<file path="config.mk">
export PLATFORM = ihp-sg13g2
export DESIGN_NAME = i2c_req_arbiter_flat
export DESIGN_NICKNAME = d
export VERILOG_FILES = /design/src/rtl/i2c_req_arbiter_if.sv /design/src/rtl/i2c_req_arbiter.sv /design/src/flat_wrapper.sv
export SDC_FILE = /design/constraint.sdc
export NUM_CORES = 1
export LEC_CHECK = 0
export BUFFER_PORTS_ARGS = -buffer_cell sg13g2_buf_2
export CORE_AREA = 24 24 139 142
export DETAILED_ROUTE_END_ITERATION = 8
export DIE_AREA = 0 0 163 166
export PLACE_DENSITY = 0.77
export SETUP_SLACK_MARGIN = 0.02
export SLEW_MARGIN = 30
export SYNTH_ARGS = -nofsm -noshare
export SYNTH_HDL_FRONTEND = slang
export SYNTH_SLANG_ARGS = --single-unit
</file>
<file path="constraint.sdc">
create_clock -name clk -period 1.1 [get_ports clk]
set_input_delay 0.165 -clock clk [delete_from_list [all_inputs] [get_ports clk]]
set_output_delay 0.165 -clock clk [all_outputs]
set_load 0.05 [all_outputs]
</file>
<file path="src/rtl/i2c_req_arbiter_if.sv">
// Requester handshake and I2C master command/monitor signals of the request arbiter.
// The master modport is the arbiter's view; slave is the requesters plus master core.
interface i2c_req_arbiter_if #(
    parameter int NUM_REQ    = 4,
    parameter int ADDR_WIDTH = 7,
    parameter int DATA_WIDTH = 8
);
    localparam int ID_WIDTH = $clog2(NUM_REQ);

    logic [NUM_REQ-1:0]            req_valid;
    logic [NUM_REQ-1:0]            req_rw;
    logic [NUM_REQ*ADDR_WIDTH-1:0] req_addr;
    logic [NUM_REQ*DATA_WIDTH-1:0] req_wdata;
    logic [NUM_REQ-1:0]            req_ready;
    logic [NUM_REQ-1:0]            done;
    logic                          timeout_err;
    logic                          busy;
    logic [ID_WIDTH-1:0]           grant_id;
    logic                          start;
    logic                          stop;
    logic                          rw;
    logic [ADDR_WIDTH-1:0]         addr;
    logic [DATA_WIDTH-1:0]         w_data;
    logic                          i2c_scl;
    logic                          i2c_sda;

    modport master (
        input  req_valid, req_rw, req_addr, req_wdata, i2c_scl, i2c_sda,
        output req_ready, done, timeout_err, busy, grant_id,
               start, stop, rw, addr, w_data
    );

    modport slave (
        output req_valid, req_rw, req_addr, req_wdata, i2c_scl, i2c_sda,
        input  req_ready, done, timeout_err, busy, grant_id,
               start, stop, rw, addr, w_data
    );
endinterface

</file>
<file path="src/rtl/i2c_req_arbiter.sv">
// Round-robin arbiter sharing one I2C master core between NUM_REQ single-byte requesters;
// completion is inferred from START/STOP conditions seen on the monitored bus lines.
module i2c_req_arbiter #(
    parameter int NUM_REQ     = 4,
    parameter int ADDR_WIDTH  = 7,
    parameter int DATA_WIDTH  = 8,
    parameter int TIMEOUT_CYC = 4096
) (
    input  logic               clk,
    input  logic               reset,
    i2c_req_arbiter_if.master  bus
);
    localparam int ID_WIDTH  = $clog2(NUM_REQ);
    localparam int CNT_WIDTH = $clog2(TIMEOUT_CYC + 1);

    typedef enum logic [1:0] {IDLE, CMD, WAIT_START, WAIT_STOP} state_t;

    state_t                  state_reg;
    logic [ID_WIDTH-1:0]     ptr_reg;
    logic [ID_WIDTH-1:0]     grant_id_reg;
    logic [CNT_WIDTH-1:0]    cnt_reg;
    logic [NUM_REQ-1:0]      req_ready_reg;
    logic [NUM_REQ-1:0]      done_reg;
    logic                    timeout_err_reg;
    logic                    busy_reg;
    logic                    start_reg;
    logic                    stop_reg;
    logic                    rw_reg;
    logic [ADDR_WIDTH-1:0]   addr_reg;
    logic [DATA_WIDTH-1:0]   w_data_reg;

    logic scl_meta_reg, scl_s_reg, scl_p_reg;
    logic sda_meta_reg, sda_s_reg, sda_p_reg;
    logic start_evt, stop_evt;

    logic [ADDR_WIDTH-1:0]   slot_addr  [NUM_REQ];
    logic [DATA_WIDTH-1:0]   slot_wdata [NUM_REQ];
    logic [ID_WIDTH-1:0]     grant_next;
    logic                    grant_found;
    logic [ID_WIDTH-1:0]     ptr_next;

    generate
        for (genvar gi = 0; gi < NUM_REQ; gi++) begin : g_slot
            assign slot_addr[gi]  = bus.req_addr[gi*ADDR_WIDTH +: ADDR_WIDTH];
            assign slot_wdata[gi] = bus.req_wdata[gi*DATA_WIDTH +: DATA_WIDTH];
        end
    endgenerate

    // Scan downward so the lowest rotated offset from ptr_reg is the last (winning) write.
    always_comb begin
        logic [ID_WIDTH-1:0] idx;
        grant_next  = '0;
        grant_found = 1'b0;
        idx         = '0;
        for (int k = NUM_REQ - 1; k >= 0; k--) begin
            idx = ID_WIDTH'((int'(ptr_reg) + k) % NUM_REQ);
            if (bus.req_valid[idx]) begin
                grant_next  = idx;
                grant_found = 1'b1;
            end
        end
    end

    assign ptr_next  = (grant_id_reg == ID_WIDTH'(NUM_REQ - 1)) ? '0 : grant_id_reg + 1'b1;
    assign start_evt = scl_s_reg & scl_p_reg & ~sda_s_reg &  sda_p_reg;
    assign stop_evt  = scl_s_reg & scl_p_reg &  sda_s_reg & ~sda_p_reg;

    always_ff @(posedge clk) begin
        if (!reset) begin
            state_reg       <= IDLE;
            ptr_reg         <= '0;
            grant_id_reg    <= '0;
            cnt_reg         <= '0;
            req_ready_reg   <= '0;
            done_reg        <= '0;
            timeout_err_reg <= 1'b0;
            busy_reg        <= 1'b0;
            start_reg       <= 1'b0;
            stop_reg        <= 1'b0;
            rw_reg          <= 1'b0;
            addr_reg        <= '0;
            w_data_reg      <= '0;
            scl_meta_reg    <= 1'b1;
            scl_s_reg       <= 1'b1;
            scl_p_reg       <= 1'b1;
            sda_meta_reg    <= 1'b1;
            sda_s_reg       <= 1'b1;
            sda_p_reg       <= 1'b1;
        end else begin
            scl_meta_reg    <= bus.i2c_scl;
            scl_s_reg       <= scl_meta_reg;
            scl_p_reg       <= scl_s_reg;
            sda_meta_reg    <= bus.i2c_sda;
            sda_s_reg       <= sda_meta_reg;
            sda_p_reg       <= sda_s_reg;
            req_ready_reg   <= '0;
            done_reg        <= '0;
            timeout_err_reg <= 1'b0;

            case (state_reg)
                IDLE: begin
                    if (grant_found) begin
                        state_reg     <= CMD;
                        grant_id_reg  <= grant_next;
                        addr_reg      <= slot_addr[grant_next];
                        w_data_reg    <= slot_wdata[grant_next];
                        rw_reg        <= bus.req_rw[grant_next];
                        req_ready_reg <= NUM_REQ'(1) << grant_next;
                        start_reg     <= 1'b1;
                        stop_reg      <= 1'b1;
                        busy_reg      <= 1'b1;
                        cnt_reg       <= '0;
                    end
                end
                CMD: begin
                    state_reg <= WAIT_START;
                    start_reg <= 1'b0;
                    cnt_reg   <= '0;
                end
                WAIT_START: begin
                    if (cnt_reg == CNT_WIDTH'(TIMEOUT_CYC - 1)) begin
                        state_reg       <= IDLE;
                        timeout_err_reg <= 1'b1;
                        busy_reg        <= 1'b0;
                        stop_reg        <= 1'b0;
                        ptr_reg         <= ptr_next;
                    end else begin
                        cnt_reg <= cnt_reg + CNT_WIDTH'(1);
                        if (start_evt) begin
                            state_reg <= WAIT_STOP;
                        end
                    end
                end
                WAIT_STOP: begin
                    // A completing STOP takes priority over an expiring timeout.
                    if (stop_evt) begin
                        state_reg <= IDLE;
                        done_reg  <= NUM_REQ'(1) << grant_id_reg;
                        busy_reg  <= 1'b0;
                        stop_reg  <= 1'b0;
                        ptr_reg   <= ptr_next;
                    end else if (cnt_reg == CNT_WIDTH'(TIMEOUT_CYC - 1)) begin
                        state_reg       <= IDLE;
                        timeout_err_reg <= 1'b1;
                        busy_reg        <= 1'b0;
                        stop_reg        <= 1'b0;
                        ptr_reg         <= ptr_next;
                    end else begin
                        cnt_reg <= cnt_reg + CNT_WIDTH'(1);
                    end
                end
                default: state_reg <= IDLE;
            endcase
        end
    end

    assign bus.req_ready   = req_ready_reg;
    assign bus.done        = done_reg;
    assign bus.timeout_err = timeout_err_reg;
    assign bus.busy        = busy_reg;
    assign bus.grant_id    = grant_id_reg;
    assign bus.start       = start_reg;
    assign bus.stop        = stop_reg;
    assign bus.rw          = rw_reg;
    assign bus.addr        = addr_reg;
    assign bus.w_data      = w_data_reg;
endmodule

</file>
<file path="src/flat_wrapper.sv">
// flat-port wrapper written by rule: the top's interface ports become plain ports
module i2c_req_arbiter_flat 
#(
    parameter int NUM_REQ     = 4,
    parameter int ADDR_WIDTH  = 7,
    parameter int DATA_WIDTH  = 8,
    parameter int TIMEOUT_CYC = 4096
)
  (clk, reset, bus_req_valid, bus_req_rw, bus_req_addr, bus_req_wdata, bus_i2c_scl, bus_i2c_sda, bus_req_ready, bus_done, bus_timeout_err, bus_busy, bus_grant_id, bus_start, bus_stop, bus_rw, bus_addr, bus_w_data);
  i2c_req_arbiter_if #(.NUM_REQ(NUM_REQ), .ADDR_WIDTH(ADDR_WIDTH), .DATA_WIDTH(DATA_WIDTH)) bus_i ();
  input  logic clk;
  input  logic reset;
  input wire logic [$bits(bus_i.req_valid)-1:0] bus_req_valid;
  input wire logic [$bits(bus_i.req_rw)-1:0] bus_req_rw;
  input wire logic [$bits(bus_i.req_addr)-1:0] bus_req_addr;
  input wire logic [$bits(bus_i.req_wdata)-1:0] bus_req_wdata;
  input wire logic [$bits(bus_i.i2c_scl)-1:0] bus_i2c_scl;
  input wire logic [$bits(bus_i.i2c_sda)-1:0] bus_i2c_sda;
  output wire logic [$bits(bus_i.req_ready)-1:0] bus_req_ready;
  output wire logic [$bits(bus_i.done)-1:0] bus_done;
  output wire logic [$bits(bus_i.timeout_err)-1:0] bus_timeout_err;
  output wire logic [$bits(bus_i.busy)-1:0] bus_busy;
  output wire logic [$bits(bus_i.grant_id)-1:0] bus_grant_id;
  output wire logic [$bits(bus_i.start)-1:0] bus_start;
  output wire logic [$bits(bus_i.stop)-1:0] bus_stop;
  output wire logic [$bits(bus_i.rw)-1:0] bus_rw;
  output wire logic [$bits(bus_i.addr)-1:0] bus_addr;
  output wire logic [$bits(bus_i.w_data)-1:0] bus_w_data;
  assign bus_i.req_valid = bus_req_valid;
  assign bus_i.req_rw = bus_req_rw;
  assign bus_i.req_addr = bus_req_addr;
  assign bus_i.req_wdata = bus_req_wdata;
  assign bus_i.i2c_scl = bus_i2c_scl;
  assign bus_i.i2c_sda = bus_i2c_sda;
  assign bus_req_ready = bus_i.req_ready;
  assign bus_done = bus_i.done;
  assign bus_timeout_err = bus_i.timeout_err;
  assign bus_busy = bus_i.busy;
  assign bus_grant_id = bus_i.grant_id;
  assign bus_start = bus_i.start;
  assign bus_stop = bus_i.stop;
  assign bus_rw = bus_i.rw;
  assign bus_addr = bus_i.addr;
  assign bus_w_data = bus_i.w_data;
  i2c_req_arbiter #(.NUM_REQ(NUM_REQ), .ADDR_WIDTH(ADDR_WIDTH), .DATA_WIDTH(DATA_WIDTH), .TIMEOUT_CYC(TIMEOUT_CYC)) u_core (.clk(clk), .reset(reset), .bus(bus_i));
endmodule
</file>
==> results of run 1 <==
-- through the flow --
stage	utilization, %	setup WS (ps)
finish	65.4	-87.7
CTS	61.9	-28.8
detailed placement	59.0	-256
global placement	59.0	-127
floorplan	-	-40.6
global route	65.4	-169
-- power groups by stage --
| stage | sequential (mW) | combinational, mW | clock [mW] |
|---|---|---|---|
| global route | 2.80 | 0.973 | 0.895 |
| floorplan | 2.99 | 0.310 | 0 |
| finish | 2.79 | 0.900 | 0.791 |
| detailed placement | 2.83 | 0.823 | 0 |
| global placement | 2.83 | 0.805 | 0 |
| CTS | 2.79 | 0.847 | 0.824 |
-- per-layer routing --
layer	vias up	global-route usage [%]
Metal1	1851	-
Metal2	1601	19.2
Metal3	118	10.8
Metal4	2	0
Metal5	-	0
-- layout by cell type, fill, tap and decap left out, types with 7 or more instances in the layout --
master,n
buf_2,114
buf_1,77
tiehi,53
nand3_1,47
dfrbpq_1,43
o21ai_1,41
inv_1,36
nand2_1,28
a21oi_1,21
buf_8,21
and3_1,18
a21o_1,18
buf_4,17
nand2b_1,13
nand4_1,11
a21oi_2,10
dfrbpq_2,10
mux2_1,7
-- final cells by class --
class                      instances  area share, %
multi-input combinational        269           33.1
clock buffer                      13           1.88
timing repair buffer             219           27.2
sequential                        53           30.7
clock inverter                     3          0.192
inverter                          36           2.41
tie                               53           4.52
-- path summary, 6_finish.rpt --
check | startpoint | to | slack (ps) | depth (start not counted)
hold reg to reg | u_core.scl_meta_reg | u_core.scl_s_reg | 280 | 1
setup reg to reg | u_core.ptr_reg[0] | u_core.bus.w_data[1] | -90 | 9
hold / removal | bus_i2c_sda | u_core.sda_meta_reg | 90 | 2
setup / recovery | u_core.ptr_reg[0] | u_core.bus.w_data[1] | -90 | 9
-- cell usage after synthesis --
| library cell | n | area, um^2 |
|---|---|---|
| or4_1 | 2 | 29.0 |
| a21oi_1 | 31 | 281 |
| nor2b_2 | 2 | 25.4 |
| nor4_1 | 4 | 43.5 |
| nor3_2 | 1 | 16.3 |
| buf_2 | 3 | 27.2 |
| mux2_1 | 7 | 127 |
| nand2b_1 | 13 | 118 |
| nor2_1 | 9 | 65.3 |
| nor2b_1 | 2 | 18.1 |
| nand4_1 | 11 | 120 |
| and3_1 | 18 | 229 |
| nor3_1 | 8 | 72.6 |
| inv_1 | 35 | 191 |
| dfrbpq_1 | 53 | 2600 |
| inv_2 | 1 | 7.26 |
| nand3_1 | 47 | 426 |
| or2_1 | 2 | 18.1 |
| a221oi_1 | 4 | 58.1 |
| a21o_1 | 18 | 229 |
| nand3b_1 | 5 | 63.5 |
| buf_1 | 22 | 160 |
| or4_2 | 1 | 16.3 |
| nor4_2 | 2 | 43.5 |
| buf_4 | 2 | 29.0 |
| nand2_1 | 32 | 232 |
| xor2_1 | 1 | 14.5 |
| buf_8 | 2 | 47.2 |
| and4_1 | 1 | 14.5 |
| tiehi | 1 | 7.26 |
| and2_1 | 6 | 54.4 |
| o21ai_1 | 41 | 372 |
| a22oi_1 | 1 | 10.8 |
-- logic make-up after synthesis --
logic type / Yosys count
buffers and inverters: 65
multiplexers: 7
AO/OA/AOI/OAI: 95
AND/OR/NAND/NOR: 166
other: 1
XOR/XNOR: 1
flip-flops: 53
-- critical path, delay by kind of cell (launching register included) --
kind / cells / cell delay [ps]
AO/OA/AOI/OAI: 2 / 240
AND/OR/NAND/NOR: 3 / 260
flip-flops: 1 / 220
buffers and inverters: 4 / 350
-- what timing repair did --
action,CTS,global route
pin swaps,25,51
resized for setup,25,43
endpoints found under the setup margin,35,44
setup buffers,7,26
==> impl_metrics.tcl, run 1 <==
set metrics [dict create \
    status "finished, violations left" \
    violations "negative setup slack" \
    p_seq_share_pct 62.3 \
    wl_metal3_um 6270 \
    hold_ws_ps 88.0 \
    irDropWorstVdd_mv 6.09 \
    slew_headroom_pct 88.4 \
    tightestPinTransition_ps 292 \
    cts-root-buf "buf_4" \
    synth-simple-area-share_pct 27.9 \
    fanout_violations 0 \
    yosys.cell_types.count 33 \
    setup_slack_ps -87.7 \
    cp_data_arrival_time_ps 1310 \
    area_growth_pct 47.7 \
    htree_levels 3 \
    fp.dieH_um 166 \
    synth_xor_area_share_pct 0.252 \
    drt-metal2-wl_um 8400 \
    grt_pass1_wl_um 22600 \
    synthMuxAreaShare_pct 2.20 \
    antenna_cells 0 \
    fmax_mhz 842 \
    clock_path_buffers 2 \
    drcViolationCount 0 \
    clkLatencyLatePin_ps 240 \
    hold_class "input port to register" \
    std_cell_rows 30 \
    hold_viol 0 \
    rsz0062_at_grt "yes" \
    cts_tree "built" \
    firstDrtPassIters 4 \
    drive_gt1_share_pct 30.5 \
    cell_internal_pwr_mw 3.47 \
    register_area_um2 2610 \
    pwr-share-clk_pct 17.6 \
    grt_max_degree 9 \
    nNetsFinal 713 \
    finalClockSkew_ps 12.3 \
    drv_cap 0 \
    synth_seq_cells 53 \
    numCtsBuffers 9 \
    place_inst 603 \
    crit_type "register to register" \
    power_density_nw_per_um2 527 \
    die_x_um 163 \
    grt_use_total_pct 7.30 \
    final_area_um2 8510 \
    largest_reg_flops 13 \
    startpoint_type "register" \
    dp_hpwl_um 12200 \
    critPathMaxStageDelay_ps 220 \
    netlist_area_um2 5760 \
    ys_seq_area_share_pct 45.1 \
    ant_nets 0 \
    drt_iter0_markers 314 \
    netSwitchingPower_mw 1.02 \
    clk_pin_slew_ps 60 \
    yosysWarningCount 1 \
    fin_crit_sh_pct 108 \
    syn_area_per_cell_um2 14.9 \
    required_ps 1230 \
    wl_per_cell_um 24.1 \
    cpMostUsedCell "buf_8" \
    taps 0 \
    metal4_length_um 872 \
    cts_hold_buf 0 \
    io_pins 102 \
    wirelength_um 15600 \
    numClockSinks 53 \
    grt_pass1_vias 3440 \
    cp_slowest_cell "dfrbpq_2" \
    setup_violations 12 \
    synth_compound_area_share_pct 16.5 \
    p_sw_share_pct 22.7 \
    overflow 0 \
    start_util_pct 44.3 \
    antenna_found_initial 0 \
    finalNonFillerCells 646 \
    leakage_nw 344 \
    dpl_cell_area_um2 7680 \
    power_mw 4.48 \
    setup_tns_ps -259 \
    num_vias 3572 \
    die_area_um2 27100 \
    vias_per_cell 5.53 \
    path_cells "nand2b_1 -> nand4_1 -> buf_2 -> buf_8 -> buf_8 -> buf_1 -> a21oi_1 -> o21ai_1 -> nand3_1" \
    finalCriticalPeriod_ps 1190 \
    synth_comb_area_leader "simple AND/OR/NAND/NOR gates" \
    highest_layer "Metal5" \
    io_buffers 101 \
    crit_path_end_kind "register" \
    slew_violations 0 \
    postSynthCellCount 388 \
    fp.coreArea_um2 13000 \
    crit_fanout 6 \
    globalplace.congestion 0.591 \
    combPwrFrac_pct 20.1 \
    multiInputGateArea_um2 2820 \
    n_fill_cell 648 \
]
Power figures use the tool's default switching activity.
==> run 2: changes to the inputs <==
PLACE_DENSITY = 0.74   (was 0.77)
clock period = 1.5 ns   (was 1.1 ns; I/O delays follow)
==> run 2 against run 1 <==
  * The run now ends clean
  * Clock skew is 4.8 ps lower
  * Critical path depth is 2 lower
  * Sequential power is 27% lower
  * Sequential share of layout area is 4.7 points higher
  * Largest power group unchanged
  * Hold slack better by 58 ps
  * Largest cell class unchanged
==> impl_metrics.tcl, run 2 (synthesis results as in run 1) <==
set metrics [dict create \
    status "finished, final reports clean" \
    power_density_nw_per_um2 428 \
    setup_tns_ps 0 \
    fmax_mhz 752 \
    wirelength_um 13900 \
    overflow 0 \
    reg2reg_depth 7 \
    nNetsFinal 643 \
    die_x_um 163 \
    setup_slack_ps 170 \
    clk_pin_slew_ps 50 \
    clock_path_buffers 2 \
    finalCriticalPeriod_ps 1330 \
    drive_gt1_share_pct 21.5 \
    grt_max_degree 9 \
    antenna_cells 0 \
    grt_pass1_vias 3151 \
    ant_nets 0 \
    pre_cts_ws_ps 80.1 \
    drcViolationCount 0 \
    firstDrtPassIters 4 \
    metal4_length_um 554 \
    io_pins 102 \
    clkLatencyLatePin_ps 230 \
    highest_layer "Metal4" \
    irDropWorstVdd_mv 4.45 \
    dp_hpwl_um 11500 \
    fin_crit_sh_pct 88.7 \
    cts-root-buf "buf_4" \
    hold_viol 0 \
    layout_commonest_cell "buf_2" \
    startpoint_type "register" \
    cts_tree "built" \
    drt-metal2-wl_um 7420 \
    io_buffers 101 \
    rsz0062_at_grt "no" \
    cts_hold_buf 0 \
    std_cell_rows 30 \
    globalplace.congestion 0.567 \
    grt_use_total_pct 6.89 \
    fanout_violations 0 \
    min_path_cells 2 \
    crit_fanout 7 \
    drv_cap 0 \
    numCtsBuffers 9 \
    crit_path_end_kind "register" \
    crit_type "register to register" \
    grt_pass1_wl_um 21200 \
    area_growth_pct 27.3 \
    htree_levels 3 \
    taps 0 \
    finalClockSkew_ps 7.47 \
    fp.dieH_um 166 \
    slew_violations 0 \
    fp.coreArea_um2 13000 \
    n_fill_cell 764 \
    wl_per_cell_um 24.2 \
    num_vias 3226 \
    layout_common_cells "buf_2, dfrbpq_1, tiehi" \
    die_area_um2 27100 \
    cts_setup_buffers 0 \
    numClockSinks 53 \
    tightestPinTransition_ps 374 \
    setup_violations 0 \
    hold_class "input port to register" \
    vias_per_cell 5.64 \
    leakage_nw 382 \
    wl_metal3_um 5880 \
    slew_headroom_pct 85.1 \
    required_ps 1600 \
    cp_data_arrival_time_ps 1430 \
    drt_iter0_markers 228 \
    post_cts_resized 0 \
    start_util_pct 44.3 \
    antenna_found_initial 0 \
    largest_reg_flops 13 \
]
run 2: per-layer routing:
layer | track usage (%) | up-vias
Metal1 | - | 1706
Metal4 | 0.131 | 0
Metal5 | 0 | -
Metal2 | 17.6 | 1449
Metal3 | 10.5 | 71
run 2: worst max-delay path: stages (launching register included):
cell      delay [ps]
dfrbpq_1         250
nand3_1          170
buf_1            140
nor3_2           120
a221oi_1         110
buf_1            180
mux2_1           160
a21oi_1           70
run 2: where the power goes:
| group | total [mW] | switching [mW] | internal, mW |
|---|---|---|---|
| combinational | 0.557 | 0.350 | 0.207 |
| sequential | 2.05 | 0.0377 | 2.01 |
| clock | 0.535 | 0.307 | 0.228 |
run 2: cell type report:
cell class,instances,area [um^2],share of cell area (%)
Sequential cell,53,2600,35.4
Timing Repair Buffer,149,1310,17.9
Multi-Input combinational cell,269,2700,36.8
Clock inverter,3,16.3,0.223
Clock buffer,9,131,1.78
Inverter,36,198,2.70
Tie cell,53,385,5.24
run 2: per-stage QoR:
| step | hold slack (ps) | cell area, um^2 | cells | power (mW) | utilization (%) |
|---|---|---|---|---|---|
| 6_report | 146 | 7330 | 572 | 3.14 | 56.4 |
| 5_1_grt | 105 | 7330 | 572 | 3.27 | 56.4 |
| 4_1_cts | 131 | 7330 | 572 | 3.16 | 56.4 |
| 3_5_place_dp | 265 | 7190 | 560 | 2.63 | 55.2 |
| 3_3_place_gp | 262 | 7190 | 560 | 2.62 | 55.2 |
| 2_1_floorplan | 253 | 6140 | 440 | 2.42 | - |
run 2: path summary, 6_finish.rpt:
| check | start | to | slack, ps |
|---|---|---|---|
| worst max register to register | u_core.cnt_reg[1] | u_core.cnt_reg[2] | 170 |
| worst min-delay path | bus_i2c_sda | u_core.sda_meta_reg | 150 |
| worst min register to register | u_core.sda_meta_reg | u_core.sda_s_reg | 280 |
| worst max-delay path | u_core.cnt_reg[1] | u_core.cnt_reg[2] | 170 |
==> run 3: changes to the inputs <==
CORE_AREA = 24 24 127 155   (was 24 24 139 142)
DIE_AREA = 0 0 151 179   (was 0 0 163 166)
==> run 3 against run 2 <==
  * Hold slack gained 6.2 ps
  * Non-clock buffer count is 1 lower
  * Count of clock-buffer cells in the layout unchanged
  * Sequential share of layout area shrank 0.20 points
  * Critical path type unchanged
==> impl_metrics.tcl, run 3 (synthesis results as in run 1) <==
set metrics [dict create \
    status "finished, final reports clean" \
    pwr-share-clk_pct 16.8 \
    vias_per_cell 5.70 \
    io_buffers 101 \
    die_x_um 151 \
    tightestPinTransition_ps 301 \
    hold_viol 0 \
    wirelength_um 13900 \
    fin_crit_sh_pct 84.1 \
    cts-root-buf "buf_4" \
    clk_pin_slew_ps 50 \
    pre_cts_ws_ps 119 \
    final_core_util_pct 55.9 \
    rrSetupSlack_ps 240 \
    combPwrFrac_pct 18.2 \
    p_seq_share_pct 65.1 \
    grt_max_degree 9 \
    fp.coreArea_um2 13200 \
    fp.dieH_um 179 \
    clkLatencyLatePin_ps 230 \
    slew_violations 0 \
    min_path_cells 2 \
    finalClockSkew_ps 5.18 \
    grt_pass1_wl_um 21100 \
    wl_per_cell_um 24.3 \
    numClockSinks 53 \
    fanout_violations 0 \
    cts_hold_buf 0 \
    drv_cap 0 \
    fmax_mhz 793 \
    slew_headroom_pct 88.0 \
    globalplace.congestion 0.551 \
    antenna_found_initial 0 \
    die_area_um2 27000 \
    required_ps 1620 \
    layout_common_cells "buf_2, dfrbpq_1, tiehi" \
    irDropWorstVdd_mv 4.38 \
    nNetsFinal 642 \
    drcViolationCount 0 \
    area_growth_pct 28.0 \
    grt_pass1_vias 3124 \
    drt_iter0_markers 235 \
    start_util_pct 43.7 \
    taps 0 \
    grt_use_total_pct 7.08 \
    overflow 0 \
    crit_type "register to register" \
    holdCritStartpoint "bus_i2c_scl" \
    numCtsBuffers 9 \
    post_cts_resized 0 \
    dp_hpwl_um 11800 \
    antenna_cells 0 \
    firstDrtPassIters 4 \
    n_fill_cell 761 \
    reg2reg_to "u_core.cnt_reg[8]" \
    startpoint_type "register" \
    setup_slack_ps 239 \
    clock_path_buffers 2 \
    num_vias 3252 \
    setup_tns_ps 0 \
    rsz0062_at_grt "no" \
    whs_endpoint "u_core.scl_meta_reg" \
    layout_commonest_cell "buf_2" \
    io_pins 102 \
    crit_path_end_kind "register" \
    setup_violations 0 \
    cts_setup_buffers 0 \
    cp_data_arrival_time_ps 1380 \
    netSwitchingPower_uw 695 \
    p_sw_share_pct 22.1 \
    reg2reg_depth 5 \
    worst_r2r_startpoint "u_core.state_reg[1]" \
    largest_reg_flops 13 \
    std_cell_rows 34 \
    hold_class "input port to register" \
    ant_nets 0 \
    power_density_nw_per_um2 426 \
    finalCriticalPeriod_ps 1260 \
    cts_tree "built" \
    crit_fanout 8 \
    drive_gt1_share_pct 22.1 \
    cell_internal_pwr_mw 2.45 \
    htree_levels 3 \
    leakage_nw 395 \
]
[run 3: cell count changes in the layout (fill, tap and decap cells not counted)]
cell   before  now
buf_8       2    5
buf_1      42   38
[run 3: layer usage]
metal / wire [um] / global-route usage [%] / up-vias
Metal3: 5060 / 8.69 / 100
Metal5: 0 / 0 / -
Metal1: - / - / 1707
Metal2: 8220 / 20.6 / 1445
Metal4: 600 / 0.411 / 0
[run 3: stage by stage]
stage | power (mW) | cell area (um^2) | hold WS, ps | instances
after detailed placement | 2.64 | 7230 | 263 | 559
final | 3.15 | 7380 | 152 | 571
after CTS | 3.16 | 7380 | 137 | 571
after floorplan | 2.42 | 6140 | 253 | 440
after global placement | 2.63 | 7230 | 253 | 559
after global routing | 3.27 | 7380 | 124 | 571
[run 3: area by class of cell]
cell class	instances	area, um^2	area share, %
Multi-Input combinational cell	269	2700	36.6
Clock inverter	3	16.3	0.221
Sequential cell	53	2600	35.2
Inverter	36	198	2.68
Tie cell	53	385	5.22
Clock buffer	9	131	1.77
Timing Repair Buffer	148	1350	18.3
[run 3: critical path: stages (launching register included)]
cell and delay, ps:
dfrbpq_1 230, buf_1 180, a221oi_1 230, buf_1 220
nand3_1 130, mux2_1 150
[run 3: how the worst max path moves through the flow]
stage               depth (start not counted)                 from           endpoint  slack (ps)
floorplan                                   8    u_core.cnt_reg[1]  u_core.cnt_reg[8]         310
global placement                            7     bus_req_valid[1]  u_core.cnt_reg[8]         150
detailed placement                          7     bus_req_valid[0]  u_core.cnt_reg[8]         120
CTS                                         6    u_core.cnt_reg[4]  u_core.cnt_reg[8]         240
global route                                5    u_core.cnt_reg[4]  u_core.ptr_reg[1]         120
finish                                      5  u_core.state_reg[1]  u_core.cnt_reg[8]         240
[run 3: power by group through the flow]
stage	combinational, mW	clock, mW	sequential [mW]
2_1_floorplan	0.225	0	2.19
3_3_place_gp	0.559	0	2.07
3_5_place_dp	0.569	0	2.07
4_1_cts	0.571	0.548	2.05
5_1_grt	0.622	0.597	2.05
6_report	0.571	0.527	2.05
